File: src/rtl/wb_pkg.sv
// Shared sizing and requester encoding for the writeback arbiter slice.
package wb_pkg;
    localparam int XLEN  = 32;
    localparam int NREG  = 32;
    localparam int IDX_W = $clog2(NREG);

    typedef enum logic {
        REQ_ALU = 1'b0,
        REQ_LSU = 1'b1
    } req_e;
endpackage

File: src/rtl/wb_arbiter_if.sv
// Issue, writeback-channel, register-file write and bypass signals of wb_arbiter.
interface wb_arbiter_if #(
    parameter int XLEN = wb_pkg::XLEN,
    parameter int NREG = wb_pkg::NREG
);
    localparam int IW = $clog2(NREG);

    logic            issue_valid;
    logic [IW-1:0]   issue_rd;
    logic [IW-1:0]   issue_rs1;
    logic [IW-1:0]   issue_rs2;
    logic            issue_stall;

    logic            alu_valid;
    logic [IW-1:0]   alu_rd;
    logic [XLEN-1:0] alu_data;
    logic            alu_ready;

    logic            lsu_valid;
    logic [IW-1:0]   lsu_rd;
    logic [XLEN-1:0] lsu_data;
    logic            lsu_ready;

    logic            w_enable;
    logic [IW-1:0]   rd_num;
    logic [XLEN-1:0] rd_data;

    logic            byp_rs1_hit;
    logic            byp_rs2_hit;
    logic [XLEN-1:0] byp_data;

    modport master (
        output issue_valid, issue_rd, issue_rs1, issue_rs2,
        output alu_valid, alu_rd, alu_data,
        output lsu_valid, lsu_rd, lsu_data,
        input  issue_stall, alu_ready, lsu_ready,
        input  w_enable, rd_num, rd_data,
        input  byp_rs1_hit, byp_rs2_hit, byp_data
    );

    modport slave (
        input  issue_valid, issue_rd, issue_rs1, issue_rs2,
        input  alu_valid, alu_rd, alu_data,
        input  lsu_valid, lsu_rd, lsu_data,
        output issue_stall, alu_ready, lsu_ready,
        output w_enable, rd_num, rd_data,
        output byp_rs1_hit, byp_rs2_hit, byp_data
    );
endinterface

File: src/rtl/rr_arb2.sv
// Two-way round-robin grant; the last-grant pointer only moves on a granted beat.
module rr_arb2
    import wb_pkg::*;
(
    input  logic       clk,
    input  logic       rst_n,
    input  logic [1:0] req,
    output logic [1:0] gnt
);
    req_e last;
    req_e win;

    always_comb begin
        gnt = '0;
        win = last;
        if (rst_n) begin
            if (req[REQ_ALU] && req[REQ_LSU])
                win = (last == REQ_ALU) ? REQ_LSU : REQ_ALU;
            else if (req[REQ_ALU])
                win = REQ_ALU;
            else
                win = REQ_LSU;
            if (|req)
                gnt[win] = 1'b1;
        end
    end

    // Reset to LSU so the ALU takes the first conflict.
    always_ff @(posedge clk) begin
        if (!rst_n)
            last <= REQ_LSU;
        else if (|gnt)
            last <= win;
    end
endmodule

File: src/rtl/wb_arbiter.sv
// Writeback arbiter with register scoreboard; define WB_BYPASS_EN to forward write-stage data
// to the issue stage instead of stalling on it.
module wb_arbiter
    import wb_pkg::*;
#(
    parameter int XLEN = wb_pkg::XLEN,
    parameter int NREG = wb_pkg::NREG
) (
    input  logic         clk,
    input  logic         rst_n,
    wb_arbiter_if.slave  bus
);
    localparam int IW = $clog2(NREG);

    logic [1:0]      req;
    logic [1:0]      gnt;
    logic            beat_acc;
    logic [IW-1:0]   beat_rd;
    logic [XLEN-1:0] beat_data;

    logic            w_en_q;
    logic [IW-1:0]   rd_num_q;
    logic [XLEN-1:0] rd_data_q;

    logic [NREG-1:0] busy;
    logic [NREG-1:0] busy_nxt;
    logic            byp1;
    logic            byp2;
    logic            stall;

    assign req[REQ_ALU] = bus.alu_valid;
    assign req[REQ_LSU] = bus.lsu_valid;

    rr_arb2 u_arb (
        .clk   (clk),
        .rst_n (rst_n),
        .req   (req),
        .gnt   (gnt)
    );

    assign bus.alu_ready = gnt[REQ_ALU];
    assign bus.lsu_ready = gnt[REQ_LSU];
    assign beat_acc      = |gnt;
    assign beat_rd       = gnt[REQ_LSU] ? bus.lsu_rd   : bus.alu_rd;
    assign beat_data     = gnt[REQ_LSU] ? bus.lsu_data : bus.alu_data;

    // rd 0 beats are consumed but never reach the register file.
    always_ff @(posedge clk) begin
        if (!rst_n) begin
            w_en_q    <= 1'b0;
            rd_num_q  <= '0;
            rd_data_q <= '0;
        end else begin
            w_en_q <= beat_acc && (beat_rd != '0);
            if (beat_acc) begin
                rd_num_q  <= beat_rd;
                rd_data_q <= beat_data;
            end
        end
    end

    assign bus.w_enable = w_en_q;
    assign bus.rd_num   = rd_num_q;
    assign bus.rd_data  = rd_data_q;

`ifdef WB_BYPASS_EN
    assign byp1 = w_en_q && (bus.issue_rs1 != '0) && (rd_num_q == bus.issue_rs1);
    assign byp2 = w_en_q && (bus.issue_rs2 != '0) && (rd_num_q == bus.issue_rs2);
    assign bus.byp_data = rd_data_q;
`else
    assign byp1 = 1'b0;
    assign byp2 = 1'b0;
    assign bus.byp_data = '0;
`endif
    assign bus.byp_rs1_hit = byp1;
    assign bus.byp_rs2_hit = byp2;

    // busy[0] is held at 0, so register 0 never contributes a hazard.
    assign stall = bus.issue_valid &&
                   ((busy[bus.issue_rs1] && !byp1) ||
                    (busy[bus.issue_rs2] && !byp2) ||
                    busy[bus.issue_rd]);
    assign bus.issue_stall = stall;

    // Clear first so a same-cycle issue to the written register keeps it busy.
    always_comb begin
        busy_nxt = busy;
        if (w_en_q)
            busy_nxt[rd_num_q] = 1'b0;
        if (bus.issue_valid && !stall && (bus.issue_rd != '0))
            busy_nxt[bus.issue_rd] = 1'b1;
        busy_nxt[0] = 1'b0;
    end

    always_ff @(posedge clk) begin
        if (!rst_n)
            busy <= '0;
        else
            busy <= busy_nxt;
    end
endmodule

File: src/flat_wrapper.sv
// flat-port wrapper written by rule: the top's interface ports become plain ports
module wb_arbiter_flat import wb_pkg::*;
#(
    parameter int XLEN = wb_pkg::XLEN,
    parameter int NREG = wb_pkg::NREG
)
  (clk, rst_n, bus_issue_valid, bus_issue_rd, bus_issue_rs1, bus_issue_rs2, bus_alu_valid, bus_alu_rd, bus_alu_data, bus_lsu_valid, bus_lsu_rd, bus_lsu_data, bus_issue_stall, bus_alu_ready, bus_lsu_ready, bus_w_enable, bus_rd_num, bus_rd_data, bus_byp_rs1_hit, bus_byp_rs2_hit, bus_byp_data);
  wb_arbiter_if #(.XLEN(XLEN), .NREG(NREG)) bus_i ();
  input  logic clk;
  input  logic rst_n;
  input wire logic [$bits(bus_i.issue_valid)-1:0] bus_issue_valid;
  input wire logic [$bits(bus_i.issue_rd)-1:0] bus_issue_rd;
  input wire logic [$bits(bus_i.issue_rs1)-1:0] bus_issue_rs1;
  input wire logic [$bits(bus_i.issue_rs2)-1:0] bus_issue_rs2;
  input wire logic [$bits(bus_i.alu_valid)-1:0] bus_alu_valid;
  input wire logic [$bits(bus_i.alu_rd)-1:0] bus_alu_rd;
  input wire logic [$bits(bus_i.alu_data)-1:0] bus_alu_data;
  input wire logic [$bits(bus_i.lsu_valid)-1:0] bus_lsu_valid;
  input wire logic [$bits(bus_i.lsu_rd)-1:0] bus_lsu_rd;
  input wire logic [$bits(bus_i.lsu_data)-1:0] bus_lsu_data;
  output wire logic [$bits(bus_i.issue_stall)-1:0] bus_issue_stall;
  output wire logic [$bits(bus_i.alu_ready)-1:0] bus_alu_ready;
  output wire logic [$bits(bus_i.lsu_ready)-1:0] bus_lsu_ready;
  output wire logic [$bits(bus_i.w_enable)-1:0] bus_w_enable;
  output wire logic [$bits(bus_i.rd_num)-1:0] bus_rd_num;
  output wire logic [$bits(bus_i.rd_data)-1:0] bus_rd_data;
  output wire logic [$bits(bus_i.byp_rs1_hit)-1:0] bus_byp_rs1_hit;
  output wire logic [$bits(bus_i.byp_rs2_hit)-1:0] bus_byp_rs2_hit;
  output wire logic [$bits(bus_i.byp_data)-1:0] bus_byp_data;
  assign bus_i.issue_valid = bus_issue_valid;
  assign bus_i.issue_rd = bus_issue_rd;
  assign bus_i.issue_rs1 = bus_issue_rs1;
  assign bus_i.issue_rs2 = bus_issue_rs2;
  assign bus_i.alu_valid = bus_alu_valid;
  assign bus_i.alu_rd = bus_alu_rd;
  assign bus_i.alu_data = bus_alu_data;
  assign bus_i.lsu_valid = bus_lsu_valid;
  assign bus_i.lsu_rd = bus_lsu_rd;
  assign bus_i.lsu_data = bus_lsu_data;
  assign bus_issue_stall = bus_i.issue_stall;
  assign bus_alu_ready = bus_i.alu_ready;
  assign bus_lsu_ready = bus_i.lsu_ready;
  assign bus_w_enable = bus_i.w_enable;
  assign bus_rd_num = bus_i.rd_num;
  assign bus_rd_data = bus_i.rd_data;
  assign bus_byp_rs1_hit = bus_i.byp_rs1_hit;
  assign bus_byp_rs2_hit = bus_i.byp_rs2_hit;
  assign bus_byp_data = bus_i.byp_data;
  wb_arbiter #(.XLEN(XLEN), .NREG(NREG)) u_core (.clk(clk), .rst_n(rst_n), .bus(bus_i));
endmodule
File: config.mk
export PLATFORM = ihp-sg13g2
export DESIGN_NAME = wb_arbiter_flat
export DESIGN_NICKNAME = d
export VERILOG_FILES = /design/src/rtl/wb_pkg.sv /design/src/rtl/wb_arbiter_if.sv /design/src/rtl/rr_arb2.sv /design/src/rtl/wb_arbiter.sv /design/src/flat_wrapper.sv
export SDC_FILE = /design/constraint.sdc
export NUM_CORES = 1
export LEC_CHECK = 0
export ABC_AREA = 1
export CORE_MARGIN = 30
export CORE_UTILIZATION = 45
export DETAILED_ROUTE_END_ITERATION = 8
export DONT_BUFFER_PORTS = 1
export PLACE_DENSITY = 0.71
export SLEW_MARGIN = 20
export SYNTH_ARGS = -nofsm -noshare
export SYNTH_HDL_FRONTEND = slang
export SYNTH_SLANG_ARGS = --single-unit
File: constraint.sdc
create_clock -name clk -period 1.31 [get_ports clk]
set_clock_uncertainty 0.1 [all_clocks]
set_input_delay 0.0655 -clock clk [delete_from_list [all_inputs] [get_ports clk]]
set_output_delay 0.0655 -clock clk [all_outputs]
set_load 0.02 [all_outputs]
# Word level (Yosys, flattened, before mapping)
# Cells that the tools add are included.
# totals
in_bits,94
regBits,71
out_inout_bits,75
wordCells,54
# op_classes
reduce_logical,15
muxes,22
bitwise_logic,3
n_lt_le_gt_ge,8
# ops
op,n
2-to-1 mux 32 bit,3
bitwise AND 32 bit,1
inverter 32 bit,1
OR 32 bit,1
"less-than comparator 5 x 6 -> 1 bit, second input constant",4
binary-select mux 1 bit (select 5 bit),3
demux 1 bit (select 5 bit),2
">= comparator 5 x 1 -> 1 bit, second input constant",2
2-to-1 mux 1 bit,10
nonzero test 5 bit,2
logical AND 1 bit,8
2-to-1 mux 5 bit,1
2-to-1 mux 2 bit,2
OR reduction 2 bit,2
logical OR 1 bit,2
"less-than comparator 1 x 2 -> 1 bit, second input constant",1
demux 1 bit (select 1 bit),1
">= comparator 1 bit, second input constant",1
zero test 1 bit,1

# Depth between registers and ports, before layout
# Gate-level depths: netlist of the first run.
# logic_depth
word_depth,12
depth_mapped,16
depth_no_buf,13

# Hierarchy
# Synthesis of the first run repeated with hierarchy kept, for this count alone.
# hier_totals
cells_unflattened,684
area_unflattened_um2,8825.8
# by_module_without_submodules
mod,seq_area_each_um2,area_each_um2,cells_each,n_inst
wb_arbiter,3380.2,8673.4,671,1
rr_arb2,49.0,152.4,13,1

# Worst setup path after synthesis of the first run
# Ideal clock, no wire load.
# synth_timing
path_type,input port to flip-flop
start,input port bus_issue_rd[0]
end,register u_core.busy[22]
required_ns,1.084
setup_slack_ns,0.099
cell_stages,16
arrival_time_ns,0.985
path_buffers,4
path_cell_list,buf_16 -> nor2_2 -> buf_8 -> nand2_2 -> nand2_2 -> nor2_2 -> nor2_2 -> nor2_2 -> nand2_2 -> nor2_2 -> nand2_2 -> nor2b_2 -> buf_8 -> buf_16 -> nand4_1 -> a21oi_1
# synth_between
elab_chain_cells,8
word_cells_on_any_way,15
cone_classes,order compare (2); mux (5); bitwise (1); reduce/logical (7)
# synth_lines
item,line_no,rtl
"start, declared",flat_wrapper.sv:12,input wire logic [$bits(bus_i.issue_rd)-1:0] bus_issue_rd;
"parallel branches: the longest is 7 deep, another holds less-than comparator 5 x 6 -> 1 bit",--,
2-to-1 mux 32 bit *,wb_arbiter.sv:90,if (bus.issue_valid && !stall && (bus.issue_rd != '0))
"end signal, assigned",wb_arbiter.sv:99,busy <= busy_nxt;
"end, declared",wb_arbiter.sv:25,logic [NREG-1:0] busy;
# Mark *: on every way between the ends. The select of a mux whose other input is x is not followed.
# A chain may end at the register's enable or synchronous reset.

# Worst setup path after layout of the first run
# layout_timing
start,register u_core.busy[11]
end,output port bus_issue_stall
# layout_between
elab_chain_cells,5
word_cells_on_any_way,9
cone_classes,mux (6); reduce/logical (3)
# layout_lines
item,line_no,rtl
"binary-select mux 1 bit (select 5 bit), on equally long branches","wb_arbiter.sv:80, wb_arbiter.sv:81",
"2-to-1 mux 1 bit, on equally long branches","wb_arbiter.sv:80, wb_arbiter.sv:81",
logical OR 1 bit,wb_arbiter.sv:80,((busy[bus.issue_rs1] && !byp1) ||
logical OR 1 bit *,wb_arbiter.sv:81,(busy[bus.issue_rs2] && !byp2) ||
logical AND 1 bit *,wb_arbiter.sv:79,assign stall = bus.issue_valid &&
"end, declared",flat_wrapper.sv:21,output wire logic [$bits(bus_i.issue_stall)-1:0] bus_issue_stall;
# Mark *: on every way between the ends. The rest lies on a longest branch, timed or not. The select of a mux whose other input is x is not followed.

==> metrics.cfg, run 1 <==
[clocking]
clk_pin_slew_ps=30
clockRootBuffer=buf_8
tritoncts=built
cts.path.max_buffers=2
ctsHtreeMaxLevel=4
cts_buffers=17
clk_latency_ps=290
cts.sinks=70

[global_route]
grt_max_degree=20
grt_usage=0.0908
grt_pass1_vias=5351
antenna_found_initial=0
grt-ovfl-total=0
grt_pass1_wl_mm=41.9

[timing]
setup_slack_ps=-257
finalHoldViolCount=0
post-route-period-util=1.20
period_minus_slack_ps=1570
hold_slack_ps=28.4
grt_setup_unrepaired=true
drv_slew=0
fmax_ghz=0.638
fin_setup_tns_ps=-5120
worst_slew_pin_slew_ps=273
drv_fanout=1
setup_viol=33
timing.slew.headroom=0.891

[die]
fp.dieH_um=202
tap_cells=0
fp.dieArea_mm2=0.0408
core.rowCount=37
coreArea_mm2=0.0198
die_w_um=202
initial_core_util=0.458
ios=169

[critical_path]
critPathKind=reg2out
rr_endpoint=u_core.busy[19]
critPathRequiredTime_ps=1140
worstPathMaxFanout=4
startpoint_type=register
r2r_start=u_core.busy[11]
reg2reg_depth=14
rrSetupSlack_ps=-240
crit_arrival_ps=1400
cp-end-kind=output pin

[cells_and_area]
final_common_cell=buf_1
n_fill_cell=986
final_cell_mix=buf_1 (95), dlygate4sd3_1 (82), nand3_1 (79)
final_cells=940
drive_above_1_share=0.127
fin_nets=1026
antenna_cells=0
areaGrowthSynthToFinish_pct=36.6

[power_and_ir_drop]
p_clk_frac=0.394
seq_power_share=0.472
max-vdd-ir-drop_v=0.00899
intPower_uw=5280
p_sw_uw=1340
pwr-share-comb=0.134
powerDensity_mw_per_mm2=535
swShare=0.203
leakage_uw=0.570
power_uw=6630

[worst_hold_path]
whs_path_depth=4
min_path_type=in2reg
hold_end=u_core.busy[11]
hold_start=bus_issue_rd[0]

[run_status]
outcome=finished, violations left
violations=max-fanout violations, negative setup slack

[route]
drt-total-wl_mm=29.8
drt_iter0_markers=549
route.detailed.drc=0
via_per_inst=6.17
vias=5804
ant_nets=0
wl_per_cell_um=31.7
drtPass1Iterations=5

[placed_design]
pre_cts_ws_ps=-132
gp_congestion=0.628
dp.cells=811
dp_hpwl_mm=20.7
numPortBuffers=0

[yosys]
ys_warn_count=1
synth_cells=685
netlist_area_mm2=0.00907
synth-seq-cells=70
seq_area_frac_synth=0.378
synth_area_per_cell_um2=13.2
ys_types=26

[job]
maxCapViolCount=0

[area by class of cell]
class | instances | area [um^2] | share of cell area
Clock inverter | 10 | 54.4 | 0.00439
Clock buffer | 17 | 749 | 0.0605
Tie cell | 104 | 755 | 0.0609
Inverter | 66 | 408 | 0.0330
Timing Repair Buffer | 212 | 2790 | 0.225
Sequential cell | 70 | 3450 | 0.278
Multi-Input combinational cell | 461 | 4180 | 0.337
[through the flow]
stage / util / cell area, um^2
after CTS: 0.614 / 12200
after global placement: 0.494 / 9780
after detailed placement: 0.494 / 9780
after global routing: 0.625 / 12400
after floorplan: - / 9810
final: 0.625 / 12400
[logic make-up (layout without fill, tap and decap cells)]
family / count (synthesis) / in the layout / synth area share
flip-flops: 70 / 70 / 0.378
AO/OA/AOI/OAI: 151 / 151 / 0.155
other: 2 / 104 / 0.00160
buffers and inverters: 152 / 305 / 0.163
multiplexers: 2 / 2 / 0.00400
AND/OR/NAND/NOR: 308 / 308 / 0.298
[worst max-delay path, stage by stage (launching register included)]
cell,delay [ps]
dfrbpq_1,200
nand3_1,50
nand2_1,70
nor2_2,90
nor2_1,60
nor2_2,70
nand2_2,60
nor2_2,60
nand2_2,50
nor2b_2,90
buf_8,100
buf_16,70
a21oi_2,60
buf_8,80
[timing repair]
action / CTS / global route
hold buffers: 83 / 0
setup endpoints to repair: 33 / 53
setup buffers: 7 / 13
resized for setup: 25 / 29
pin swaps: 10 / 16
hold endpoints to repair: 46 / 0
[synthesized netlist by cell type]
master    number  area share
nand3_1       79       0.079
o21ai_1       74       0.074
dfrbpq_1      70        0.38
nand2_1       68       0.054
nor2_1        58       0.046
inv_1         57       0.034
a21oi_1       55       0.055
buf_1         49       0.039
nand4_1       31       0.037
a22oi_1       22       0.026
nand2_2       20       0.024
nand2b_1      20       0.020
nor2_2        18       0.022
buf_2         15       0.015
buf_8         12       0.031
nor3_1        12       0.012
buf_16         5       0.025
buf_4          5      0.0080
inv_4          5      0.0060
inv_2          3      0.0024
mux2_1         2      0.0040
inv_8          1      0.0020
nand3b_1       1      0.0014
nor2b_2        1      0.0014
tiehi          1     0.00080
tielo          1     0.00080
[how the worst max path moves through the flow]
stage                         start               to  slack, ps  cells after the start
floorplan           bus_issue_rd[0]  u_core.busy[22]        100                     16
global placement    u_core.busy[26]   u_core.busy[2]        -90                     10
detailed placement  u_core.busy[29]   u_core.busy[2]       -130                     11
CTS                 u_core.busy[29]  bus_issue_stall       -280                     12
global route        u_core.busy[21]  bus_issue_stall       -360                     10
finish              u_core.busy[11]  bus_issue_stall       -260                     13
[power by group through the flow]
stage	Combinational, uW	Sequential, uW	Clock [uW]
detailed placement	566	3150	0
finish	885	3130	2610
global placement	552	3150	0
floorplan	498	3120	0
CTS	770	3130	2650
global route	941	3140	2750
[flip-flops by register name (all words and copies together), names as in the netlist]
signal,flops
u_core.bus.w_enable,1
u_core.u_arb.last,1
u_core.busy,31
u_core.bus.rd_num,5
u_core.bus.rd_data,32
[layer usage]
metal   wire length, um  global-route usage  share of wire
Metal5               67            0.000420         0.0022
Metal4             2110             0.00361          0.071
Metal3            13000               0.141           0.44
Metal2            14600               0.228           0.49
Power figures use the tool's default switching activity.
==> run 2: changes to the inputs <==
--- a/config.mk
+++ b/config.mk
@@ -6,6 +6,7 @@
 export NUM_CORES = 1
 export LEC_CHECK = 0
 export ABC_AREA = 1
+export CORE_ASPECT_RATIO = 0.6
 export CORE_MARGIN = 30
 export CORE_UTILIZATION = 45
 export DETAILED_ROUTE_END_ITERATION = 8
==> metrics.cfg, run 2 (synthesis results as in run 1) <==
[cells_and_area]
final_common_cell=nand3_1
fin_nets=991  ; -3.4%
drive_above_1_share=0.130  ; +0.00379
areaGrowthSynthToFinish_pct=31.0
antenna_cells=0  ; unchanged
final_cell_mix=nand3_1 (79), buf_1 (77), dlygate4sd3_1 (75)
largest_reg_flops=32  ; unchanged
multi_input_area_mm2=0.00418  ; about the same
final_cells=905  ; -3.7%
n_fill_cell=1036  ; +5.1%
seqCellArea_mm2=0.00347  ; +0.53%

[timing]
grt_setup_unrepaired=true
fmax_ghz=0.642  ; +0.54%
setup_viol=32  ; -3.0%
drv_slew=0  ; unchanged
timing.slew.headroom=0.887  ; -0.00403
worst_slew_pin_slew_ps=283  ; +10.1 ps
fin_setup_tns_ps=-5600  ; -479 ps
setup_slack_ps=-249  ; +8.47 ps
post-route-period-util=1.19  ; -0.00647
period_minus_slack_ps=1560  ; -8.47 ps
finalHoldViolCount=0  ; unchanged
drv_fanout=1  ; unchanged

[global_route]
grt_usage=0.0913  ; +0.000449
grt_max_degree=20  ; unchanged
grt_pass1_wl_mm=41.6  ; -0.67%
antenna_found_initial=0  ; unchanged
use_metal2=0.240  ; +0.0115
grtUsagemetal3=0.129  ; -0.0118
grt-ovfl-total=0  ; unchanged
grt_pass1_vias=5344  ; -0.13%
busiest_layer=Metal2
gr-usage-metal4=0.00976  ; +0.00615

[clocking]
clockRootBuffer=buf_8
clk_latency_ps=300  ; about the same
ctsHtreeMaxLevel=4  ; unchanged
cts_buffers=17  ; unchanged
cts.path.max_buffers=2  ; unchanged
tritoncts=built
cts.sinks=70  ; unchanged
clk_pin_slew_ps=30  ; about the same

[die]
coreArea_mm2=0.0200  ; +1.2%
fp.dieArea_mm2=0.0413  ; +1.4%
core.rowCount=29  ; -22%
fp.dieH_um=170  ; -16%
tap_cells=0  ; unchanged
initial_core_util=0.452  ; -0.00555
die_w_um=243  ; +20%
ios=169  ; unchanged

[run_status]
violations=max-fanout violations, negative setup slack
outcome=finished, violations left

[placed_design]
dp.cells=795  ; -2.0%
gp_congestion=0.507  ; -19%
numPortBuffers=0  ; unchanged
pre_cts_ws_ps=-194  ; -61.5 ps
dp_hpwl_mm=21.5  ; +3.6%

[route]
wl_per_cell_um=32.5  ; +2.4%
drt-total-wl_mm=29.4  ; -1.4%
drt_iter0_markers=475  ; -13%
route.detailed.drc=0  ; unchanged
drtPass1Iterations=4  ; -1
ant_nets=0  ; unchanged
via_per_inst=6.35  ; +2.8%
vias=5743  ; -1.1%

[power_and_ir_drop]
powerDensity_mw_per_mm2=553  ; +3.3%
leakage_uw=0.604  ; +5.9%
max-vdd-ir-drop_v=0.0103  ; +14%

[worst_hold_path]
min_path_type=in2reg

[critical_path]
worstPathMaxFanout=7  ; +3
slowest_delay_ps=210  ; about the same
endpoint=u_core.busy[2]
rr_endpoint=u_core.busy[2]
cp-end-kind=register
reg2reg_depth=13  ; -1
startpoint_type=register
crit_start=u_core.busy[31]
slowest_stage=dfrbpq_1
critPathRequiredTime_ps=1370  ; +230 ps
crit_chain=inv_2 > nand2_1 > a21oi_1 > nor2_1 > nor2_1 > nand2_1 > nand3_1 > nand2_2 > nor2b_2 > buf_8 > buf_8 > nand4_1 > a21oi_1
r2r_start=u_core.busy[31]
critPathKind=reg2reg
crit_arrival_ps=1620  ; +220 ps
rrSetupSlack_ps=-250  ; about the same

[job]
maxCapViolCount=0  ; unchanged

[run 2: cell types whose count changed in the layout (fill, tap and decap cells not counted), moves of 5 or more]
| cell | before | now |
|---|---|---|
| buf_1 | 95 | 77 |
| buf_2 | 9 | 4 |
| buf_4 | 1 | 7 |
| buf_8 | 21 | 13 |
| dfrbpq_1 | 60 | 50 |
| dfrbpq_2 | 10 | 20 |
| dlygate4sd3_1 | 82 | 75 |
[run 2: cell type report]
class / instances / share of cell area
Sequential cell: 70 / 0.292
Inverter: 66 / 0.0344
Clock inverter: 10 / 0.00458
Clock buffer: 17 / 0.0631
Multi-Input combinational cell: 461 / 0.352
Tie cell: 104 / 0.0636
Timing Repair Buffer: 177 / 0.191
[run 2: worst max-delay path, delay by kind of cell (launching register included)]
| kind | cells | cell delay [ps] |
|---|---|---|
| buffers and inverters | 3 | 270 |
| DFF | 1 | 210 |
| and+or+nand+nor | 8 | 610 |
| AOI/OAI and AO/OA | 2 | 220 |
[run 2: metrics by stage]
stage / utilization / cell area (um^2) / hold WS [ps] / total power (uW)
after detailed placement: 0.474 / 9500 / 64.1 / 3650
after floorplan: - / 9810 / 77.2 / 3620
after global routing: 0.592 / 11900 / 33.6 / 6730
after CTS: 0.583 / 11700 / 1.44 / 6470
final: 0.592 / 11900 / 29.4 / 6570
after global placement: 0.474 / 9500 / 65.8 / 3640
[run 2: repair_timing]
action,4_1_cts,5_1_grt
gates resized for setup,27,27
pin swaps,5,9
endpoints found under the setup margin,32,48
setup buffers,6,1
hold buffers,76,0
hold endpoints to repair,44,0
[run 2: power breakdown]
group          total [uW]  switching [uW]  internal [uW]
registers            3130             117           3010
logic                 778             435            343
clock network        2660             808           1850
total                6570            1360           5210
[run 2: worst min path at each step]
stage / start / endpoint / slack [ps] / depth (start not counted)
2_1_floorplan: bus_lsu_data[0] / u_core.bus.rd_data[0] / 80 / 2
3_3_place_gp: rst_n / u_core.bus.rd_num[1] / 70 / 2
3_5_place_dp: rst_n / u_core.bus.rd_num[0] / 60 / 2
4_1_cts: bus_lsu_valid / u_core.bus.rd_num[0] / 1 / 4
5_1_grt: bus_issue_rd[4] / u_core.busy[17] / 30 / 5
6_report: bus_issue_rd[3] / u_core.busy[12] / 30 / 5
[run 2: metal layers]
layer | up-vias | wire length [um] | part of all wire
Metal1 | 2651 | - | -
Metal2 | 2670 | 15100 | 0.51
Metal3 | 409 | 11400 | 0.39
Metal4 | 13 | 2790 | 0.095
Metal5 | - | 82 | 0.0028
==> run 3: changes to the inputs <==
--- a/config.mk
+++ b/config.mk
@@ -12,6 +12,8 @@
 export DETAILED_ROUTE_END_ITERATION = 8
 export DONT_BUFFER_PORTS = 1
 export PLACE_DENSITY = 0.71
+export RECOVER_POWER = 100
+export SKIP_LAST_GASP = 1
 export SLEW_MARGIN = 20
 export SYNTH_ARGS = -nofsm -noshare
 export SYNTH_HDL_FRONTEND = slang
==> metrics.cfg, run 3 (synthesis results as in run 1) <==
[critical_path]
crit_chain=inv_2 > nand2_1 > a21oi_1 > nor2_1 > nor2_1 > nand2_1 > nand3_1 > nand2_2 > nor2b_2 > buf_8 > a21oi_2 > buf_8
slowest_delay_ps=220  ; about the same
critPathRequiredTime_ps=1140  ; -230 ps
startpoint_type=register
crit_family=simple AND/OR/NAND/NOR gates
worstPathMaxFanout=3  ; -4
path_buf_inv=3  ; unchanged
cp-end-kind=output pin
critPathKind=reg2out
crit_arrival_ps=1390  ; -230 ps
slowest_stage=dfrbpq_1

[die]
die_w_um=243  ; unchanged
fp.dieArea_mm2=0.0413  ; unchanged
core.rowCount=29  ; unchanged
coreArea_mm2=0.0200  ; unchanged
initial_core_util=0.452  ; unchanged
fp.dieH_um=170  ; unchanged
ios=169  ; unchanged
tap_cells=0  ; unchanged

[global_route]
use_metal2=0.240  ; unchanged
antenna_found_initial=0  ; unchanged
grt_pass1_wl_mm=41.6  ; unchanged
grt_pass1_vias=5344  ; unchanged
grt_usage=0.0913  ; unchanged
grt-ovfl-total=0  ; unchanged
busiest_layer=Metal2
gr-usage-metal4=0.00976  ; unchanged
grt_max_degree=20  ; unchanged
grtUsagemetal3=0.129  ; unchanged

[timing]
period_minus_slack_ps=1560  ; -1.11 ps
worst_slew_pin_slew_ps=289  ; +6.25 ps
grt_setup_unrepaired=true
post-route-period-util=1.19  ; about the same
drv_slew=0  ; unchanged
hold_slack_ps=27.4  ; -2.06 ps
drv_fanout=1  ; unchanged
fmax_ghz=0.642  ; about the same
setup_slack_ps=-247  ; +1.11 ps
finalHoldViolCount=0  ; unchanged
timing.slew.headroom=0.885  ; -0.00249
setup_viol=40  ; +25%

[cells_and_area]
final_common_cell=nand3_1
drive_above_1_share=0.124  ; -0.00663
areaGrowthSynthToFinish_pct=30.7
final_cell_mix=nand3_1 (79), buf_1 (78), dlygate4sd3_1 (75)
multi_input_area_mm2=0.00416  ; -0.35%
largest_reg_flops=32  ; unchanged
n_fill_cell=1043  ; +0.68%
final_area_mm2=0.0118  ; -0.24%
fin_nets=991  ; unchanged
antenna_cells=0  ; unchanged
seqCellArea_mm2=0.00347  ; unchanged

[route]
ant_nets=0  ; unchanged
via_per_inst=6.31  ; -0.59%
route.detailed.drc=0  ; unchanged
wl_per_cell_um=32.5  ; about the same
drt_iter0_markers=511  ; +7.6%
drtPass1Iterations=5  ; +1
vias=5709  ; -0.59%
drt-total-wl_mm=29.4  ; about the same

[placed_design]
dp_hpwl_mm=21.5  ; unchanged
pre_cts_ws_ps=-194  ; unchanged
dpl_cell_area_mm2=0.00950  ; unchanged
numPortBuffers=0  ; unchanged
gp_congestion=0.507  ; unchanged

[clocking]
tritoncts=built
cts_buffers=17  ; unchanged
clk_latency_ps=290  ; about the same
ctsHtreeMaxLevel=4  ; unchanged
cts.sinks=70  ; unchanged
clockRootBuffer=buf_8
clk_pin_slew_ps=30  ; about the same
cts.path.max_buffers=2  ; unchanged

[power_and_ir_drop]
powerDensity_mw_per_mm2=554  ; +0.22%
pwr-share-comb=0.118  ; about the same
max-vdd-ir-drop_v=0.0102  ; -0.43%
p_sw_uw=1360  ; +0.14%
seq_power_share=0.477  ; about the same
power_uw=6560  ; about the same
swShare=0.207  ; +0.000330
intPower_uw=5200  ; about the same
p_clk_frac=0.405  ; about the same
leakage_uw=0.604  ; about the same

[worst_hold_path]
min_path_type=in2reg

[job]
maxCapViolCount=0  ; unchanged

[run_status]
violations=max-fanout violations, negative setup slack
outcome=finished, violations left

[run 3: changes by cell type in the layout (fill, tap and decap cells not counted)]
cell,before,now
buf_1,77,78
buf_4,7,5
inv_1,65,66
buf_2,4,5
nand2_1,67,68
nor2_1,56,59
inv_2,5,4
nor2_2,20,17
nand2_2,21,20
[run 3: cell type report]
| cell class | instances | area share |
|---|---|---|
| timing repair buffer | 177 | 0.190 |
| sequential | 70 | 0.293 |
| multi-input combinational | 461 | 0.352 |
| clock buffer | 17 | 0.0633 |
| inverter | 66 | 0.0343 |
| clock inverter | 10 | 0.00459 |
| tie | 104 | 0.0637 |
[run 3: through the flow]
step / cells / util / setup TNS (ps)
after global routing: 905 / 0.591 / -9460
after CTS: 904 / 0.583 / -4190
after floorplan: 787 / - / 0
after global placement: 795 / 0.474 / -3080
after detailed placement: 795 / 0.474 / -3240
final: 905 / 0.591 / -5820
[run 3: timing repair]
action,4_1_cts,5_1_grt
setup endpoints to repair,32,48
pin swaps,5,9
hold buffers,76,0
hold endpoints to repair,44,0
setup buffers,6,1
gates resized for setup,26,27
[run 3: worst min-delay path, delay by kind of cell]
| family | cells | cell delay [ps] |
|---|---|---|
| AND/OR/NAND/NOR | 3 | 140 |
| buffers and inverters | 1 | 120 |
| AO/OA/AOI/OAI | 1 | 60 |
[run 3: power by group through the flow]
| stage | sequential, uW | combinational [uW] | clock, uW |
|---|---|---|---|
| 2_1_floorplan | 3120 | 498 | 0 |
| 3_5_place_dp | 3150 | 501 | 0 |
| 6_report | 3130 | 775 | 2660 |
| 4_1_cts | 3130 | 676 | 2670 |
| 3_3_place_gp | 3150 | 488 | 0 |
| 5_1_grt | 3140 | 828 | 2760 |
[run 3: worst paths after layout]
| kind | startpoint | to | slack [ps] | depth (start not counted) |
|---|---|---|---|---|
| worst min-delay path | bus_issue_rd[3] | u_core.busy[12] | 30 | 5 |
| worst min register to register | u_core.busy[2] | u_core.busy[2] | 260 | 2 |
| worst max-delay path | u_core.busy[31] | bus_issue_stall | -250 | 12 |
| worst max register to register | u_core.busy[31] | u_core.busy[15] | -250 | 14 |
[run 3: per-layer routing]
metal / share of wire / wire [um] / vias to the layer above
Metal1: - / - / 2649
Metal2: 0.52 / 15300 / 2670
Metal4: 0.087 / 2560 / 7
Metal3: 0.39 / 11500 / 383
Metal5: 0.0020 / 60 / -
